`src/rtl/adder_seq_pkg.sv`:
```
// Shared types and helpers for the word-serial shared-adder arbiter.
// Combinational only; no latency or backpressure of its own.
package adder_seq_pkg;

  typedef enum logic [1:0] {IDLE, RUN, DONE} state_e;

  localparam int MAX_REQ = 8;

  function automatic int calc_w(input int n, input int words);
    return n * words;
  endfunction

  function automatic int id_w(input int nreq);
    return (nreq > 1) ? $clog2(nreq) : 1;
  endfunction

  function automatic int cnt_w(input int words);
    return (words > 1) ? $clog2(words) : 1;
  endfunction

  // First valid requester searching upward from last+1, wrapping at nreq.
  function automatic int rr_pick(input logic [MAX_REQ-1:0] valid, input logic [2:0] last,
                                 input int nreq);
    int pick;
    int idx;
    logic found;
    pick  = 0;
    found = 1'b0;
    for (int i = 1; i <= MAX_REQ; i++) begin
      idx = (int'(last) + i) % nreq;
      if (i <= nreq && !found && valid[idx]) begin
        pick  = idx;
        found = 1'b1;
      end
    end
    return pick;
  endfunction

endpackage

```
`src/rtl/adder_seq_rr_arb.sv`:
```
// Combinational round-robin grant: one-hot grant plus encoded index, searching
// upward from last+1. Zero latency; the caller decides when a grant is taken.
module adder_seq_rr_arb #(
  parameter int NREQ = 2,
  parameter int IDW  = 1
) (
  input  logic [NREQ-1:0] req_valid,
  input  logic [IDW-1:0]  last,
  output logic [NREQ-1:0] gnt,
  output logic [IDW-1:0]  gnt_idx,
  output logic            gnt_any
);
  import adder_seq_pkg::*;

  logic [MAX_REQ-1:0] valid_ext;
  logic [2:0]         last_ext;

  always_comb begin
    valid_ext              = '0;
    valid_ext[NREQ-1:0]    = req_valid;
    last_ext               = '0;
    last_ext[IDW-1:0]      = last;
    gnt_any                = |req_valid;
    gnt_idx                = IDW'(rr_pick(valid_ext, last_ext, NREQ));
    gnt                    = '0;
    if (gnt_any) gnt[gnt_idx] = 1'b1;
  end

endmodule

```
`src/rtl/carry_skip_adder.sv`:
```
// N-bit carry-skip adder: ripple inside each block, block carry bypassed when the
// whole block propagates. Purely combinational, no backpressure.
module carry_skip_adder #(
  parameter int N          = 8,
  parameter int BLOCK_SIZE = 4
) (
  input  logic [N-1:0] a,
  input  logic [N-1:0] b,
  input  logic         cin,
  output logic [N-1:0] sum,
  output logic         cout
);

  always_comb begin : add
    logic [N:0] c;
    logic       blk_p;
    logic       blk_cin;
    c       = '0;
    sum     = '0;
    blk_p   = 1'b1;
    blk_cin = cin;
    c[0]    = cin;
    for (int i = 0; i < N; i++) begin
      if ((i % BLOCK_SIZE) == 0) begin
        blk_p   = 1'b1;
        blk_cin = c[i];
      end
      blk_p    = blk_p & (a[i] ^ b[i]);
      sum[i]   = a[i] ^ b[i] ^ c[i];
      c[i+1]   = (a[i] & b[i]) | ((a[i] ^ b[i]) & c[i]);
      if (((i % BLOCK_SIZE) == (BLOCK_SIZE - 1)) || (i == N - 1)) begin
        c[i+1] = blk_p ? blk_cin : c[i+1];
      end
    end
    cout = c[N];
  end

endmodule

```
`src/rtl/adder_seq_arbiter.sv`:
```
// Round-robin shares one carry_skip_adder, adding N*WORDS-bit operands one slice per cycle.
// rsp_valid WORDS edges after accept; DONE holds until rsp_ready. ADDER_SEQ_OVF_EN adds rsp_ovf.
module adder_seq_arbiter #(
  parameter int N          = 8,
  parameter int BLOCK_SIZE = 4,
  parameter int WORDS      = 4,
  parameter int NREQ       = 2
) (
  input  logic                         clk,
  input  logic                         rst,
  input  logic [NREQ-1:0]              req_valid,
  output logic [NREQ-1:0]              req_ready,
  input  logic [NREQ*N*WORDS-1:0]      req_a,
  input  logic [NREQ*N*WORDS-1:0]      req_b,
  input  logic [NREQ-1:0]              req_cin,
  output logic                         rsp_valid,
  input  logic                         rsp_ready,
  output logic [N*WORDS-1:0]           rsp_sum,
  output logic                         rsp_cout,
`ifdef ADDER_SEQ_OVF_EN
  output logic                         rsp_ovf,
`endif
  output logic [$clog2(NREQ)-1:0]      rsp_id
);
  import adder_seq_pkg::*;

  localparam int W   = calc_w(N, WORDS);
  localparam int IDW = id_w(NREQ);
  localparam int KW  = cnt_w(WORDS);

  state_e           state_q, state_d;
  logic [KW-1:0]    k_q, k_d;
  logic [W-1:0]     a_q, a_d, b_q, b_d, sum_q, sum_d;
  logic             carry_q, carry_d;
  logic [IDW-1:0]   id_q, id_d, last_q, last_d;
`ifdef ADDER_SEQ_OVF_EN
  logic             ovf_q, ovf_d;
`endif

  logic [NREQ-1:0]  gnt;
  logic [IDW-1:0]   gnt_idx;
  logic             gnt_any;
  logic [N-1:0]     a_sl, b_sl, s_sl;
  logic             c_sl;

  adder_seq_rr_arb #(.NREQ(NREQ), .IDW(IDW)) u_arb (
    .req_valid (req_valid),
    .last      (last_q),
    .gnt       (gnt),
    .gnt_idx   (gnt_idx),
    .gnt_any   (gnt_any)
  );

  assign a_sl = a_q[k_q*N +: N];
  assign b_sl = b_q[k_q*N +: N];

  carry_skip_adder #(.N(N), .BLOCK_SIZE(BLOCK_SIZE)) u_add (
    .a    (a_sl),
    .b    (b_sl),
    .cin  (carry_q),
    .sum  (s_sl),
    .cout (c_sl)
  );

  always_comb begin
    state_d   = state_q;
    k_d       = k_q;
    a_d       = a_q;
    b_d       = b_q;
    sum_d     = sum_q;
    carry_d   = carry_q;
    id_d      = id_q;
    last_d    = last_q;
`ifdef ADDER_SEQ_OVF_EN
    ovf_d     = ovf_q;
`endif
    req_ready = '0;
    case (state_q)
      IDLE: begin
        req_ready = gnt;
        if (gnt_any) begin
          a_d     = req_a[gnt_idx*W +: W];
          b_d     = req_b[gnt_idx*W +: W];
          carry_d = req_cin[gnt_idx];
          id_d    = gnt_idx;
          k_d     = '0;
          state_d = RUN;
        end
      end
      RUN: begin
        sum_d[k_q*N +: N] = s_sl;
        carry_d           = c_sl;
        k_d               = k_q + KW'(1);
`ifdef ADDER_SEQ_OVF_EN
        // Carry into the top bit, recovered from the slice sum, versus carry out.
        ovf_d             = s_sl[N-1] ^ a_sl[N-1] ^ b_sl[N-1] ^ c_sl;
`endif
        if (k_q == KW'(WORDS - 1)) begin
          state_d = DONE;
          last_d  = id_q;
        end
      end
      DONE: begin
        if (rsp_ready) state_d = IDLE;
      end
      default: state_d = IDLE;
    endcase
  end

  always_ff @(posedge clk) begin
    if (rst) begin
      state_q <= IDLE;
      k_q     <= '0;
      a_q     <= '0;
      b_q     <= '0;
      sum_q   <= '0;
      carry_q <= 1'b0;
      id_q    <= '0;
      last_q  <= IDW'(NREQ - 1);
`ifdef ADDER_SEQ_OVF_EN
      ovf_q   <= 1'b0;
`endif
    end else begin
      state_q <= state_d;
      k_q     <= k_d;
      a_q     <= a_d;
      b_q     <= b_d;
      sum_q   <= sum_d;
      carry_q <= carry_d;
      id_q    <= id_d;
      last_q  <= last_d;
`ifdef ADDER_SEQ_OVF_EN
      ovf_q   <= ovf_d;
`endif
    end
  end

  assign rsp_valid = (state_q == DONE);
  assign rsp_sum   = sum_q;
  assign rsp_cout  = carry_q;
  assign rsp_id    = id_q;
`ifdef ADDER_SEQ_OVF_EN
  assign rsp_ovf   = ovf_q;
`endif

endmodule

```
`config.mk`:
```
export PLATFORM = ihp-sg13g2
export DESIGN_NAME = adder_seq_arbiter
export DESIGN_NICKNAME = d
export VERILOG_FILES = /design/src/rtl/adder_seq_pkg.sv /design/src/rtl/adder_seq_rr_arb.sv /design/src/rtl/carry_skip_adder.sv /design/src/rtl/adder_seq_arbiter.sv
export SDC_FILE = /design/constraint.sdc
export NUM_CORES = 1
export LEC_CHECK = 0
export BUFFER_PORTS_ARGS = -buffer_cell sg13g2_buf_2
export CORE_MARGIN = 25
export CORE_UTILIZATION = 45
export CTS_BUF_LIST = sg13g2_buf_8
export DETAILED_ROUTE_END_ITERATION = 6
export HOLD_SLACK_MARGIN = 0.1
export PLACE_DENSITY = 0.69
export SLEW_MARGIN = 20
export SYNTH_ARGS = -nofsm -noshare
export SYNTH_HDL_FRONTEND = slang
export SYNTH_HIERARCHICAL = 1
export SYNTH_SLANG_ARGS = --single-unit
```
`constraint.sdc`:
```
create_clock -name clk -period 4.7 [get_ports clk]
set_clock_uncertainty 0.2 [all_clocks]
set_input_delay 0.47 -clock clk [delete_from_list [all_inputs] [get_ports clk]]
set_output_delay 0.47 -clock clk [all_outputs]
set_load 0.01 [all_outputs]
```
; ---- Word level (Yosys, flattened, before mapping)
; Index checks and enable logic that the tools add are counted.
[totals]
latch_bits = 0
memories = 0
romBits = 0
output_inout_bits = 37
regBits = 103
in_bits = 135
mem_bits_rw = 0
[op_classes]
eq_ne = 6
n_lt_le_gt_ge = 4
mux = 26
n_shift = 6
reduce_logical = 10
div = 0
mul = 0
n_addsub = 4
bitwise = 48
[op_table]
columns = op, count
row1 = $shiftx A64 B7 Y32, 2
row2 = $shiftx A32 B6 Y8, 2
row3 = $neg A5 Y34, 1
row4 = $shift A8 B34 Y32 const A, 1
row5 = $shiftx A8 B34 Y32, 1
row6 = $bwmux W32, 1
row7 = $and A1 B1 Y1, 22
row8 = $xor A1 B1 Y1, 16
row9 = $mux W1, 13
row10 = $mux W2, 6
row11 = $lt A2 B5 Y1 const B, 2
row12 = $or A1 B1 Y1, 8
row13 = $pmux W2 S3, 1
row14 = $reduce_and A2 Y1, 3
row15 = $bmux W1 S2, 2
row16 = $eq A2 B2 Y1 const B, 2
row17 = $ne A2 B2 Y1 const B, 2
row18 = $pmux W2 S2, 1
row19 = $reduce_and A3 Y1, 1
row20 = $add A1 B1 Y1 const B, 2
row21 = $add A2 B1 Y2 const B, 1
row22 = $and A1 B1 Y1 const A, 2
row23 = $eq A2 B1 Y1 const B, 1
row24 = $logic_and A1 B1 Y1, 2
row25 = 9 further kinds, 9

; ---- Longest topological paths before layout
; Gate-level depths: netlist (run 1).
[logic_depth]
ltp_word = 21
depth_mapped = 12
mapped_depth_nobuf = 8

; ---- Modules after synthesis
; The synthesis (run 1) kept the hierarchy.
[by_module_without_submodules]
columns = module, cells_each, instances, area_per_inst_um2
row1 = adder_seq_arbiter, 576, 1, 11942.3
row2 = carry_skip_adder, 70, 1, 736.6
row3 = adder_seq_rr_arb, 6, 1, 49.0

; ---- Worst setup path before layout (run 1)
; Ideal clock, no wire load.
[synth_path]
path_kind = register -> register
from = register k_q[0]
to = register sum_q[23] (netlist: rsp_sum[23])
required_time_ps = 4382
n_path_buf = 4
stages_incl_launch_ff = 13
t_arrival_ps = 1627
setup_time_ps = 118
slack_ps = 2754
path_cell_list = dfrbpq_1 buf_8 buf_8 buf_8 mux4_1 buf_8 nor3_1 or4_1 a22oi_1 o21ai_1 xnor2_1 nor2b_1 mux2_1
[synth_via]
elab_cells_between_ends = 47
[synth_rtl]
columns = item, line
row1 = from (decl), adder_seq_arbiter.sv:32  ; logic [KW-1:0] k_q, k_d;
row2 = from (signal assigned), adder_seq_arbiter.sv:125  ; k_q <= k_d;
row3 = $shiftx A32 B6 Y8 *, adder_seq_arbiter.sv:55  ; assign b_sl = b_q[k_q*N +: N];
row4 = net b_sl[2], adder_seq_arbiter.sv:43  ; logic [N-1:0] a_sl, b_sl, s_sl;
row5 = $xor A1 B1 Y1, "carry_skip_adder.sv:28, carry_skip_adder.sv:30"
row6 = $and A1 B1 Y1, carry_skip_adder.sv:30  ; c[i+1] = (a[i] & b[i]) | ((a[i] ^ b[i]) & c[i]);
row7 = $or A1 B1 Y1, carry_skip_adder.sv:30
row8 = $and A1 B1 Y1, carry_skip_adder.sv:30
row9 = $or A1 B1 Y1, carry_skip_adder.sv:30
row10 = $mux W1 *, carry_skip_adder.sv:32  ; c[i+1] = blk_p ? blk_cin : c[i+1];
row11 = (+2 left out), --
row12 = $and A1 B1 Y1 *, carry_skip_adder.sv:30
row13 = $or A1 B1 Y1 *, carry_skip_adder.sv:30
row14 = $and A1 B1 Y1 *, carry_skip_adder.sv:30
row15 = $or A1 B1 Y1 *, carry_skip_adder.sv:30
row16 = $xor A1 B1 Y1 *, carry_skip_adder.sv:29  ; sum[i] = a[i] ^ b[i] ^ c[i];
row17 = net s_sl[7], adder_seq_arbiter.sv:43
row18 = $shiftx A8 B34 Y32 *, adder_seq_arbiter.sv:91  ; sum_d[k_q*N +: N] = s_sl;
row19 = $bwmux W32 *, adder_seq_arbiter.sv:91
row20 = to (signal assigned), adder_seq_arbiter.sv:128  ; sum_q <= sum_d;
row21 = to (decl), adder_seq_arbiter.sv:33  ; logic [W-1:0] a_q, a_d, b_q, b_d, sum_q, sum_d;
; The timed path passes the listed nets; every way through them passes the cells marked *.
; A chain may end at the register's enable or synchronous reset.

; ---- Worst setup path in the final report (run 1)
[layout_path]
from = register k_q[0]
to = register sum_q[7] (netlist: rsp_sum[7])
[layout_via]
elab_cells_between_ends = 47
[layout_rtl]
columns = item, line
row1 = $shiftx A32 B6 Y8 *, adder_seq_arbiter.sv:54  ; assign a_sl = a_q[k_q*N +: N];
row2 = net a_sl[2], adder_seq_arbiter.sv:43
row3 = $xor A1 B1 Y1, "carry_skip_adder.sv:28, carry_skip_adder.sv:30"
row4 = $and A1 B1 Y1, carry_skip_adder.sv:30
row5 = $or A1 B1 Y1, carry_skip_adder.sv:30
row6 = $and A1 B1 Y1, carry_skip_adder.sv:30
row7 = $or A1 B1 Y1, carry_skip_adder.sv:30
row8 = $mux W1 *, carry_skip_adder.sv:32
row9 = (+2 left out), --
row10 = $and A1 B1 Y1 *, carry_skip_adder.sv:30
row11 = $or A1 B1 Y1 *, carry_skip_adder.sv:30
row12 = $and A1 B1 Y1 *, carry_skip_adder.sv:30
row13 = $or A1 B1 Y1 *, carry_skip_adder.sv:30
row14 = $xor A1 B1 Y1 *, carry_skip_adder.sv:29
row15 = net s_sl[7], adder_seq_arbiter.sv:43
row16 = $shiftx A8 B34 Y32 *, adder_seq_arbiter.sv:91
row17 = $bwmux W32 *, adder_seq_arbiter.sv:91
; Marks and branches as above.

==> impl_metrics.env, run 1 <==
export IMPL_clk_path_buf_depth=2
export IMPL_routed_wl_mm=27.4
export IMPL_regArea_mm2=0.00505
export IMPL_fmax_ghz=0.416
export IMPL_failed_checks="max-fanout violations"
export IMPL_root_buffer="buf_8"
export IMPL_min_period_ps=2400
export IMPL_rows=44
export IMPL_crit_buf_inv=1
export IMPL_placed_cells=933
export IMPL_hold_viol_final=0
export IMPL_crit_type="register to register"
export IMPL_timing_rr_start="k_q[0]$_SDFFE_PP0P_"
export IMPL_drc_errors=0
export IMPL_cts_buffers=17
export IMPL_die_w_um=218
export IMPL_r2r_cells=9
export IMPL_hold_ws_ps=98.4
export IMPL_synth_flop_cell="dfrbpq_1"
export IMPL_p_sw_frac=0.205
export IMPL_nFillCells=1587
export IMPL_post_cts_setup_buffers=0
export IMPL_die_area_mm2=0.0476
export IMPL_drtAntennaViolNets=0
export IMPL_min_delay_path_depth=2
export IMPL_post_route_util=0.529
export IMPL_synth_compound_area_frac=0.0891
export IMPL_h_tree_depth=4
export IMPL_critical_path_top_delay_family="multiplexers"
export IMPL_hp_start="b_q[25]$_SDFFE_PP0P_"
export IMPL_gr_usage_all_layers=0.0764
export IMPL_muxShareOfSynthArea=0.163
export IMPL_critical_path_slowest_cell="mux4_1"
export IMPL_netlist_area_mm2=0.0127
export IMPL_final_cells=961
export IMPL_metal2_length_mm=14.8
export IMPL_numPortBuffers=171
export IMPL_drt_pass1_iterations=4
export IMPL_cts_sinks=103
export IMPL_setup_tns_final_ps=0
export IMPL_grt_pass1_vias=5873
export IMPL_worstReg2RegEnd="rsp_sum[7]$_SDFFE_PP0P_"
export IMPL_synth_seq_cells=103
export IMPL_syn_inst=652
export IMPL_endpoint_kind="register"
export IMPL_grt_pass1_wl_mm=41.2
export IMPL_r2r_setup_slack_ps=2300
export IMPL_diodes=0
export IMPL_gr_total_overflow=0
export IMPL_status="finished with violations"
export IMPL_pwr_share_clk=0.229
export IMPL_min_delay_path_class="register to register"
export IMPL_cp_required_ps=4620
export IMPL_power_density_mw_per_mm2=146
export IMPL_crit_path_max_fanout=8
export IMPL_seq_power_share=0.599
export IMPL_leakage_uw=0.896
export IMPL_ys_warn_count=5
export IMPL_synth_comb_area_leader="simple AND/OR/NAND/NOR gates"
export IMPL_yosys_area_share_xor_xnor=0.0171
export IMPL_final_cell_area_mm2=0.0147
export IMPL_post_route_cells_drive_above_1_share=0.307
export IMPL_ioPinCount=172
export IMPL_core_area_mm2=0.0279
export IMPL_synthSimpleGateAreaFrac=0.225
export IMPL_taps=0
export IMPL_antenna_found_initial=0
export IMPL_report_final_slew_viol_count=0
export IMPL_place_hpwl_mm=22.6
export IMPL_clock_latency_ps=240
export IMPL_grt_max_degree=17
export IMPL_clk_pin_slew_ps=30
export IMPL_avgRoutedWirePerCell_um=28.5
export IMPL_crit_chain="buf_1, mux4_1, nor3_1, or4_1, a22oi_1, o21ai_1, xnor2_1, nor2b_1, mux2_1"
export IMPL_drv_fanout=1
export IMPL_multi_input_area_mm2=0.00629
export IMPL_dr_wl_metal4_um=359
export IMPL_drt_iter0_drc=260
export IMPL_area_growth_pct=15.9
export IMPL_internal_power_uw=1710
export IMPL_ys_types=36
export IMPL_metal3_length_mm=12.2
export IMPL_synth_top_area_share=0.396
export IMPL_fin_nets=1089
export IMPL_yosysSeqAreaShare=0.396
export IMPL_place_area_mm2=0.0143
export IMPL_drv_cap=0
export IMPL_synth_top_area_cell="dfrbpq_1"
export IMPL_gp_congestion=0.549
export IMPL_vias_per_cell=5.69
export IMPL_hold_end="b_q[25]$_SDFFE_PP0P_"
export IMPL_combPwrFrac=0.172
export IMPL_rsz0062_at_grt="false"
export IMPL_fp_dieH_um=218
export IMPL_synth_area_leaders="dfrbpq_1 40%, nor3_2 13%, mux2_1 12%"
export IMPL_period_share=0.512
export IMPL_synth_avg_cell_area_um2=19.5
export IMPL_worst_pin_slew_ps=530
export IMPL_p_switching_uw=440
export IMPL_crit_arrival_ps=2320
export IMPL_vias=5468
export IMPL_cpPeakStageDelay_ps=420
export IMPL_cts_tree="built"
export IMPL_start_kind="register"
export IMPL_setup_viol=0
export IMPL_ir_worst_vdd_uv=3430
export IMPL_start_util=0.457
export IMPL_max_slew_margin_rel=0.789
==> power by group through the flow <==
stage          clock network, uW  logic [uW]  registers (uW)
4_1_cts                      503         372            1290
6_report                     492         371            1290
3_3_place_gp                   0         365            1300
2_1_floorplan                  0         304            1290
5_1_grt                      532         409            1290
3_5_place_dp                   0         369            1300
==> worst register-to-register path, stage delays in order, from the launching register on <==
cell	delay, ps
dfrbpq_1	230
buf_1	340
mux4_1	420
nor3_1	180
or4_1	130
a22oi_1	170
o21ai_1	160
xnor2_1	190
nor2b_1	170
mux2_1	110
==> how the worst max path moves through the flow <==
stage,start,endpoint,slack (ps),cells after the start
6_report,k_q[0]$_SDFFE_PP0P_,rsp_sum[7]$_SDFFE_PP0P_,2300,9
5_1_grt,k_q[0]$_SDFFE_PP0P_,rsp_sum[7]$_SDFFE_PP0P_,2170,9
2_1_floorplan,k_q[0]$_SDFFE_PP0P_,rsp_sum[23]$_SDFFE_PP0P_,2750,12
3_5_place_dp,req_valid[1],a_q[13]$_SDFFE_PP0P_,2160,9
4_1_cts,k_q[0]$_SDFFE_PP0P_,rsp_sum[7]$_SDFFE_PP0P_,2320,9
3_3_place_gp,req_valid[1],a_q[8]$_SDFFE_PP0P_,2360,9
==> cell usage after synthesis, types with 2 or more instances <==
cell type / n
a21oi_1: 85
a21oi_2: 2
a22oi_1: 4
and2_1: 6
and3_1: 3
buf_1: 11
buf_16: 10
buf_2: 18
buf_4: 17
buf_8: 17
dfrbpq_1: 103
inv_1: 6
mux2_1: 81
mux4_1: 16
nand2_1: 8
nand2b_1: 5
nand3_1: 22
nor2_1: 13
nor2b_1: 30
nor3_1: 36
nor3_2: 101
o21ai_1: 29
or2_1: 3
xnor2_1: 13
xor2_1: 2
==> timing repair <==
item,4_1_cts,5_1_grt
gates resized for setup,0,0
hold endpoints to repair,2,0
hold buffers,2,0
==> kinds of logic (layout without fill, tap and decap cells) <==
| kind of cell | Yosys count | count (layout) |
|---|---|---|
| AO/OA/AOI/OAI | 122 | 122 |
| XOR/XNOR | 15 | 15 |
| buffers and inverters | 80 | 287 |
| flip-flops | 103 | 103 |
| multiplexers | 97 | 97 |
| other | 1 | 103 |
| AND/OR/NAND/NOR | 234 | 234 |
==> registers in the layout, summed over array words and instances (netlist names) <==
register	cells
a_q	32
b_q	32
rsp_sum	32
k_q	2
state_q	2
last_q	1
rsp_cout	1
rsp_id	1
==> per-stage QoR <==
stage | total power [uW] | setup slack (ps)
after CTS | 2160 | 2320
after floorplan | 1590 | 2750
after global placement | 1660 | 2360
after detailed placement | 1670 | 2160
final | 2150 | 2300
after global routing | 2230 | 2170
==> routing by layer <==
layer   share of wire  vias up  track usage
Metal1              -     2945            -
Metal5        0.00029        -            0
Metal3           0.45       81        0.123
Metal4          0.013        4            0
Metal2           0.54     2438        0.190
==> final cells by class <==
cell class | count | area share
multi-input combinational | 468 | 0.427
sequential | 103 | 0.342
timing repair buffer | 254 | 0.147
tie | 103 | 0.0507
clock buffer | 17 | 0.0272
clock inverter | 9 | 0.00332
inverter | 7 | 0.00271
==> placed cells by master, fill, tap and decap left out, types with 8 or more instances in the layout <==
master,netlist,routed
nor2_1,13,13
buf_8,17,17
dfrbpq_1,103,103
inv_1,6,15
buf_1,11,81
buf_2,18,171
mux2_1,81,81
nand3_1,22,22
tiehi,1,103
nand2_1,8,8
nor3_2,101,101
o21ai_1,29,29
nor3_1,36,36
a21oi_1,85,85
mux4_1,16,16
xnor2_1,13,13
nor2b_1,30,30
Note: power is estimated with default switching activity, not from simulation.
==> run 2: changes to the inputs <==
PLACE_DENSITY = 0.72   (was 0.69)
clock period = 1.95 ns   (was 4.7 ns; I/O delays follow)
==> run 2 against run 1 <==
The flow still finishes with violations (max-fanout violations). Setup slack got worse by 2200 ps. First-iteration DRC count increased by 45%. Maximum frequency grew 29%. Non-clock buffer count increased by 161. Critical path type unchanged. Via count up 14%. Largest cell class unchanged. Clock-buffer cell count is the same. Clock power increased by 140%. Sequential power up 140%. Critical path depth unchanged. Combinational power rose to 3.1 times the previous value. Worst hold slack better by 0.61 ps. Cell count rose by 17%. Highest routed layer unchanged. Critical endpoint is now rsp_sum[22]$_SDFFE_PP0P_.
==> impl_metrics.env, run 2 (synthesis gave the netlist of run 1 again) <==
export IMPL_worst_pin_slew_ps=315
export IMPL_status="finished with violations"
export IMPL_max_slew_margin_rel=0.874
export IMPL_grt_pass1_wl_mm=46.0
export IMPL_top_usage_layer="Metal2"
export IMPL_root_buffer="buf_8"
export IMPL_drv_fanout=1
export IMPL_core_area_mm2=0.0279
export IMPL_power_density_mw_per_mm2=315
export IMPL_use_metal2=0.221
export IMPL_setup_viol=0
export IMPL_start_kind="register"
export IMPL_grt_pass1_vias=6529
export IMPL_die_area_mm2=0.0476
export IMPL_crit_arrival_ps=1780
export IMPL_fp_dieH_um=218
export IMPL_gp_congestion=0.587
export IMPL_drt_iter0_drc=376
export IMPL_vias=6238
export IMPL_clk_path_buf_depth=2
export IMPL_rsz0062_at_grt="true"
export IMPL_routed_wl_mm=30.8
export IMPL_rows=44
export IMPL_antenna_found_initial=0
export IMPL_hold_ws_ps=99.0
export IMPL_cts_buffers=17
export IMPL_nFillCells=1371
export IMPL_endpoint_kind="register"
export IMPL_avgRoutedWirePerCell_um=27.4
export IMPL_drc_errors=0
export IMPL_leakage_uw=0.804
export IMPL_drtAntennaViolNets=0
export IMPL_hold_viol_final=0
export IMPL_fmax_ghz=0.537
export IMPL_cp_required_ps=1870
export IMPL_drt_pass1_iterations=4
export IMPL_die_w_um=218
export IMPL_failed_checks="max-fanout violations"
export IMPL_grt_max_degree=17
export IMPL_min_period_ps=1860
export IMPL_diodes=0
export IMPL_crit_type="register to register"
export IMPL_numPortBuffers=171
export IMPL_final_cell_mix="185 x buf_2, 129 x dlygate4sd3_1, 103 x tiehi, 102 x nor3_2, 102 x dfrbpq_1"
export IMPL_period_share=0.955
export IMPL_area_growth_pct=35.4
export IMPL_post_route_util=0.618
export IMPL_final_common_cell="buf_2"
export IMPL_cts_sinks=103
export IMPL_gr_total_overflow=0
export IMPL_report_final_slew_viol_count=0
export IMPL_multi_input_area_mm2=0.00631
export IMPL_start_util=0.457
export IMPL_drv_cap=0
export IMPL_min_delay_path_class="register to register"
export IMPL_clock_latency_ps=240
export IMPL_clk_pin_slew_ps=30
export IMPL_place_hpwl_mm=22.7
export IMPL_fin_nets=1250
export IMPL_taps=0
export IMPL_crit_path_max_fanout=7
export IMPL_metal4_usage=0.00322
export IMPL_h_tree_depth=4
export IMPL_ioPinCount=172
export IMPL_ir_worst_vdd_uv=6160
export IMPL_cts_tree="built"
export IMPL_gr_usage_all_layers=0.0851
export IMPL_post_route_cells_drive_above_1_share=0.288
export IMPL_vias_per_cell=5.56
export IMPL_metal3_usage=0.127
export IMPL_regArea_mm2=0.00505
-- run 2: changes by cell type in the layout (fill, tap and decap cells not counted), sizes merged --
cell / delta
dlygate4sd3: +127
buf: +34
-- run 2: path summary, 6_finish.rpt --
check                       startpoint                        to  slack [ps]  cells after the start
setup / recovery   k_q[0]$_SDFFE_PP0P_  rsp_sum[22]$_SDFFE_PP0P_          90                      9
hold / removal    b_q[14]$_SDFFE_PP0P_      b_q[14]$_SDFFE_PP0P_         100                      2
setup reg to reg   k_q[0]$_SDFFE_PP0P_  rsp_sum[22]$_SDFFE_PP0P_          90                      9
hold reg to reg   b_q[14]$_SDFFE_PP0P_      b_q[14]$_SDFFE_PP0P_         100                      2
-- run 2: repair_timing --
item,4_1_cts,5_1_grt
setup buffers,0,9
hold buffers,129,0
gates resized for setup,0,14
hold endpoints to repair,65,0
setup endpoints to repair,0,24
-- run 2: area by class of cell --
cell class	instances	share of cell area
multi-input cells	468	0.366
clock inverters	9	0.00284
repair buffers	415	0.269
clock buffers	17	0.0233
inverters	7	0.00232
flip-flops and latches	103	0.293
tie cells	103	0.0434
-- run 2: power breakdown --
part / switching (uW) / internal, uW
Clock: 532 / 650
Sequential: 63.8 / 3040
Combinational: 510 / 640
Total: 1110 / 4330
-- run 2: worst max-delay path, cell delays in order (launching register included) --
cell and delay (ps):
dfrbpq_2 200, buf_8 90, mux4_1 270, nor2_1 70
or4_1 210, a22oi_1 190, a21o_1 130, and3_1 160
nor2b_2 140, mux2_1 100
-- run 2: per-stage QoR --
stage	cell area (um2)	total power (uW)	worst slack, ps	instances	TNS [ps]
after detailed placement	14600	4050	41.9	958	0
after CTS	17100	5420	30.2	1113	0
after global routing	17200	5630	-5.79	1122	-9.87
after floorplan	13500	3840	4.38	754	0
after global placement	14600	4030	67.3	958	0
final	17200	5440	88.6	1122	0
-- run 2: layer usage --
metal | routed length [um] | part of all wire
Metal5 | 27 | 0.00088
Metal4 | 1010 | 0.033
Metal3 | 12800 | 0.41
Metal2 | 17000 | 0.55
==> run 3: changes to the inputs <==
CORE_MARGIN = default   (was 25)
==> run 3 against run 2 <==
The run still ends with max-fanout violations unresolved. Sequential share of layout area increased by 0.053 points. First-iteration DRC count increased by 9.3%. Routed wire length decreased by 4.5%. Sequential power about the same. Sequential cell count unchanged. Critical path depth is 1 higher. Largest power group unchanged. Register-to-register slack worse by 30 ps. Cell area decreased by 0.18%. Worst hold slack improved by 2.2 ps. Non-clock buffer count grew 1. Cell count about the same. Combinational power hardly changed.
==> impl_metrics.env, run 3 (synthesis gave the netlist of run 1 again) <==
export IMPL_crit_arrival_ps=1810
export IMPL_rows=44
export IMPL_timing_rr_start="k_q[0]$_SDFFE_PP0P_"
export IMPL_fmax_ghz=0.530
export IMPL_die_w_um=203
export IMPL_report_final_slew_viol_count=0
export IMPL_grt_pass1_wl_mm=45.0
export IMPL_nFillCells=1387
export IMPL_post_route_cells_drive_above_1_share=0.289
export IMPL_core_area_mm2=0.0279
export IMPL_crit_type="register to register"
export IMPL_metal3_length_mm=12.1
export IMPL_clk_path_buf_depth=2
export IMPL_final_cell_mix="185 x buf_2, 126 x dlygate4sd3_1, 103 x tiehi, 102 x nor3_2, 102 x dfrbpq_1"
export IMPL_final_cells=1123
export IMPL_cts_tree="built"
export IMPL_r2r_setup_slack_ps=60
export IMPL_drc_errors=0
export IMPL_final_common_cell="buf_2"
export IMPL_avgRoutedWirePerCell_um=26.2
export IMPL_start_util=0.457
export IMPL_failed_checks="max-fanout violations"
export IMPL_crit_chain="buf_8, mux4_1, a21oi_2, or3_1, a22oi_1, buf_1, a21o_1, and3_2, nor2b_2, mux2_1"
export IMPL_grt_pass1_vias=6581
export IMPL_metal2_length_mm=16.1
export IMPL_h_tree_depth=4
export IMPL_multi_input_area_mm2=0.00631
export IMPL_period_share=0.968
export IMPL_gr_total_overflow=0
export IMPL_diodes=0
export IMPL_drt_pass1_iterations=5
export IMPL_worstReg2RegEnd="rsp_sum[22]$_SDFFE_PP0P_"
export IMPL_antenna_found_initial=0
export IMPL_die_area_mm2=0.0413
export IMPL_cp_required_ps=1870
export IMPL_max_slew_margin_rel=0.894
export IMPL_root_buffer="buf_8"
export IMPL_taps=0
export IMPL_hold_end="b_q[26]$_SDFFE_PP0P_"
export IMPL_finalPower_uw=5430
export IMPL_min_period_ps=1890
export IMPL_regArea_mm2=0.00505
export IMPL_drv_cap=0
export IMPL_vias_per_cell=5.63
export IMPL_ioPinCount=172
export IMPL_worst_pin_slew_ps=265
export IMPL_r2r_cells=10
export IMPL_cts_buffers=17
export IMPL_start_kind="register"
export IMPL_fp_dieH_um=203
export IMPL_cts_sinks=103
export IMPL_clock_latency_ps=240
export IMPL_gp_congestion=0.579
export IMPL_setup_viol=0
export IMPL_power_density_mw_per_mm2=316
export IMPL_hold_viol_final=0
export IMPL_area_growth_pct=35.1
export IMPL_min_delay_path_class="register to register"
export IMPL_dr_wl_metal4_mm=1.16
export IMPL_ir_worst_vdd_uv=5870
export IMPL_highest_layer="Metal5"
export IMPL_drv_fanout=1
export IMPL_vias=6323
export IMPL_placed_cells=959
export IMPL_drtAntennaViolNets=0
export IMPL_min_delay_path_depth=2
export IMPL_leakage_uw=0.802
export IMPL_numPortBuffers=171
export IMPL_cpPeakStageDelay_ps=250
export IMPL_status="finished with violations"
export IMPL_clk_pin_slew_ps=30
export IMPL_fin_nets=1251
export IMPL_place_hpwl_mm=21.7
export IMPL_grt_max_degree=17
export IMPL_critical_path_slowest_cell="mux4_1"
export IMPL_endpoint_kind="register"
export IMPL_hp_start="b_q[26]$_SDFFE_PP0P_"
export IMPL_gr_usage_all_layers=0.0945
export IMPL_crit_path_max_fanout=6
export IMPL_drt_iter0_drc=411
export IMPL_routed_wl_mm=29.4
[run 3: cell type report]
class,instances,share of cell area
Sequential cell,103,0.293
Clock inverter,9,0.00285
Clock buffer,17,0.0233
Tie cell,103,0.0435
Multi-Input combinational cell,468,0.367
Timing Repair Buffer,416,0.268
Inverter,7,0.00232
[run 3: per-layer routing]
layer   track usage  up-vias
Metal5            0        -
Metal4      0.00334        5
Metal3        0.139      173
Metal2        0.248     2870
Metal1            -     3275
[run 3: where the power goes]
group          switching [uW]  internal (uW)  total [uW]
Clock                     523            649        1170
Combinational             513            642        1150
Sequential               66.6           3040        3110
Total                    1100           4330        5430
[run 3: repair_timing]
item | in CTS | in global routing
setup buffers | 2 | 10
gates resized for setup | 0 | 13
hold endpoints to repair | 67 | 1
hold buffers | 125 | 1
pin swaps | 1 | 6
setup endpoints to repair | 2 | 23
cloned | 0 | 0
[run 3: worst max-delay path by stage]
stage / from / endpoint / slack, ps
final: k_q[0]$_SDFFE_PP0P_ / rsp_sum[22]$_SDFFE_PP0P_ / 60
after global routing: k_q[0]$_SDFFE_PP0P_ / rsp_sum[22]$_SDFFE_PP0P_ / -10
after detailed placement: k_q[0]$_SDFFE_PP0P_ / rsp_sum[22]$_SDFFE_PP0P_ / -20
after floorplan: k_q[0]$_SDFFE_PP0P_ / rsp_sum[23]$_SDFFE_PP0P_ / 4
after global placement: k_q[0]$_SDFFE_PP0P_ / rsp_sum[6]$_SDFFE_PP0P_ / 70
after CTS: k_q[0]$_SDFFE_PP0P_ / rsp_sum[22]$_SDFFE_PP0P_ / 10
[run 3: critical path, delay by kind of cell, from the launching register on]
family                 cells  cell delay, ps
AO/OA/AOI/OAI              3             320
AND/OR/NAND/NOR            3             490
multiplexers               2             360
buffers and inverters      2             210
flip-flops                 1             200
[run 3: per-stage QoR]
| step | TNS (ps) | setup WS (ps) | area, um2 | util | hold WS, ps |
|---|---|---|---|---|---|
| 2_1_floorplan | 0 | 4.38 | 13500 | - | 69.7 |
| 3_3_place_gp | 0 | 68.3 | 14600 | 0.522 | 87.1 |
| 3_5_place_dp | -36.6 | -22.1 | 14600 | 0.522 | 86.7 |
| 4_1_cts | 0 | 14.3 | 17100 | 0.612 | 101 |
| 5_1_grt | -42.7 | -14.1 | 17200 | 0.617 | 111 |
| 6_report | 0 | 62.9 | 17200 | 0.617 | 101 |
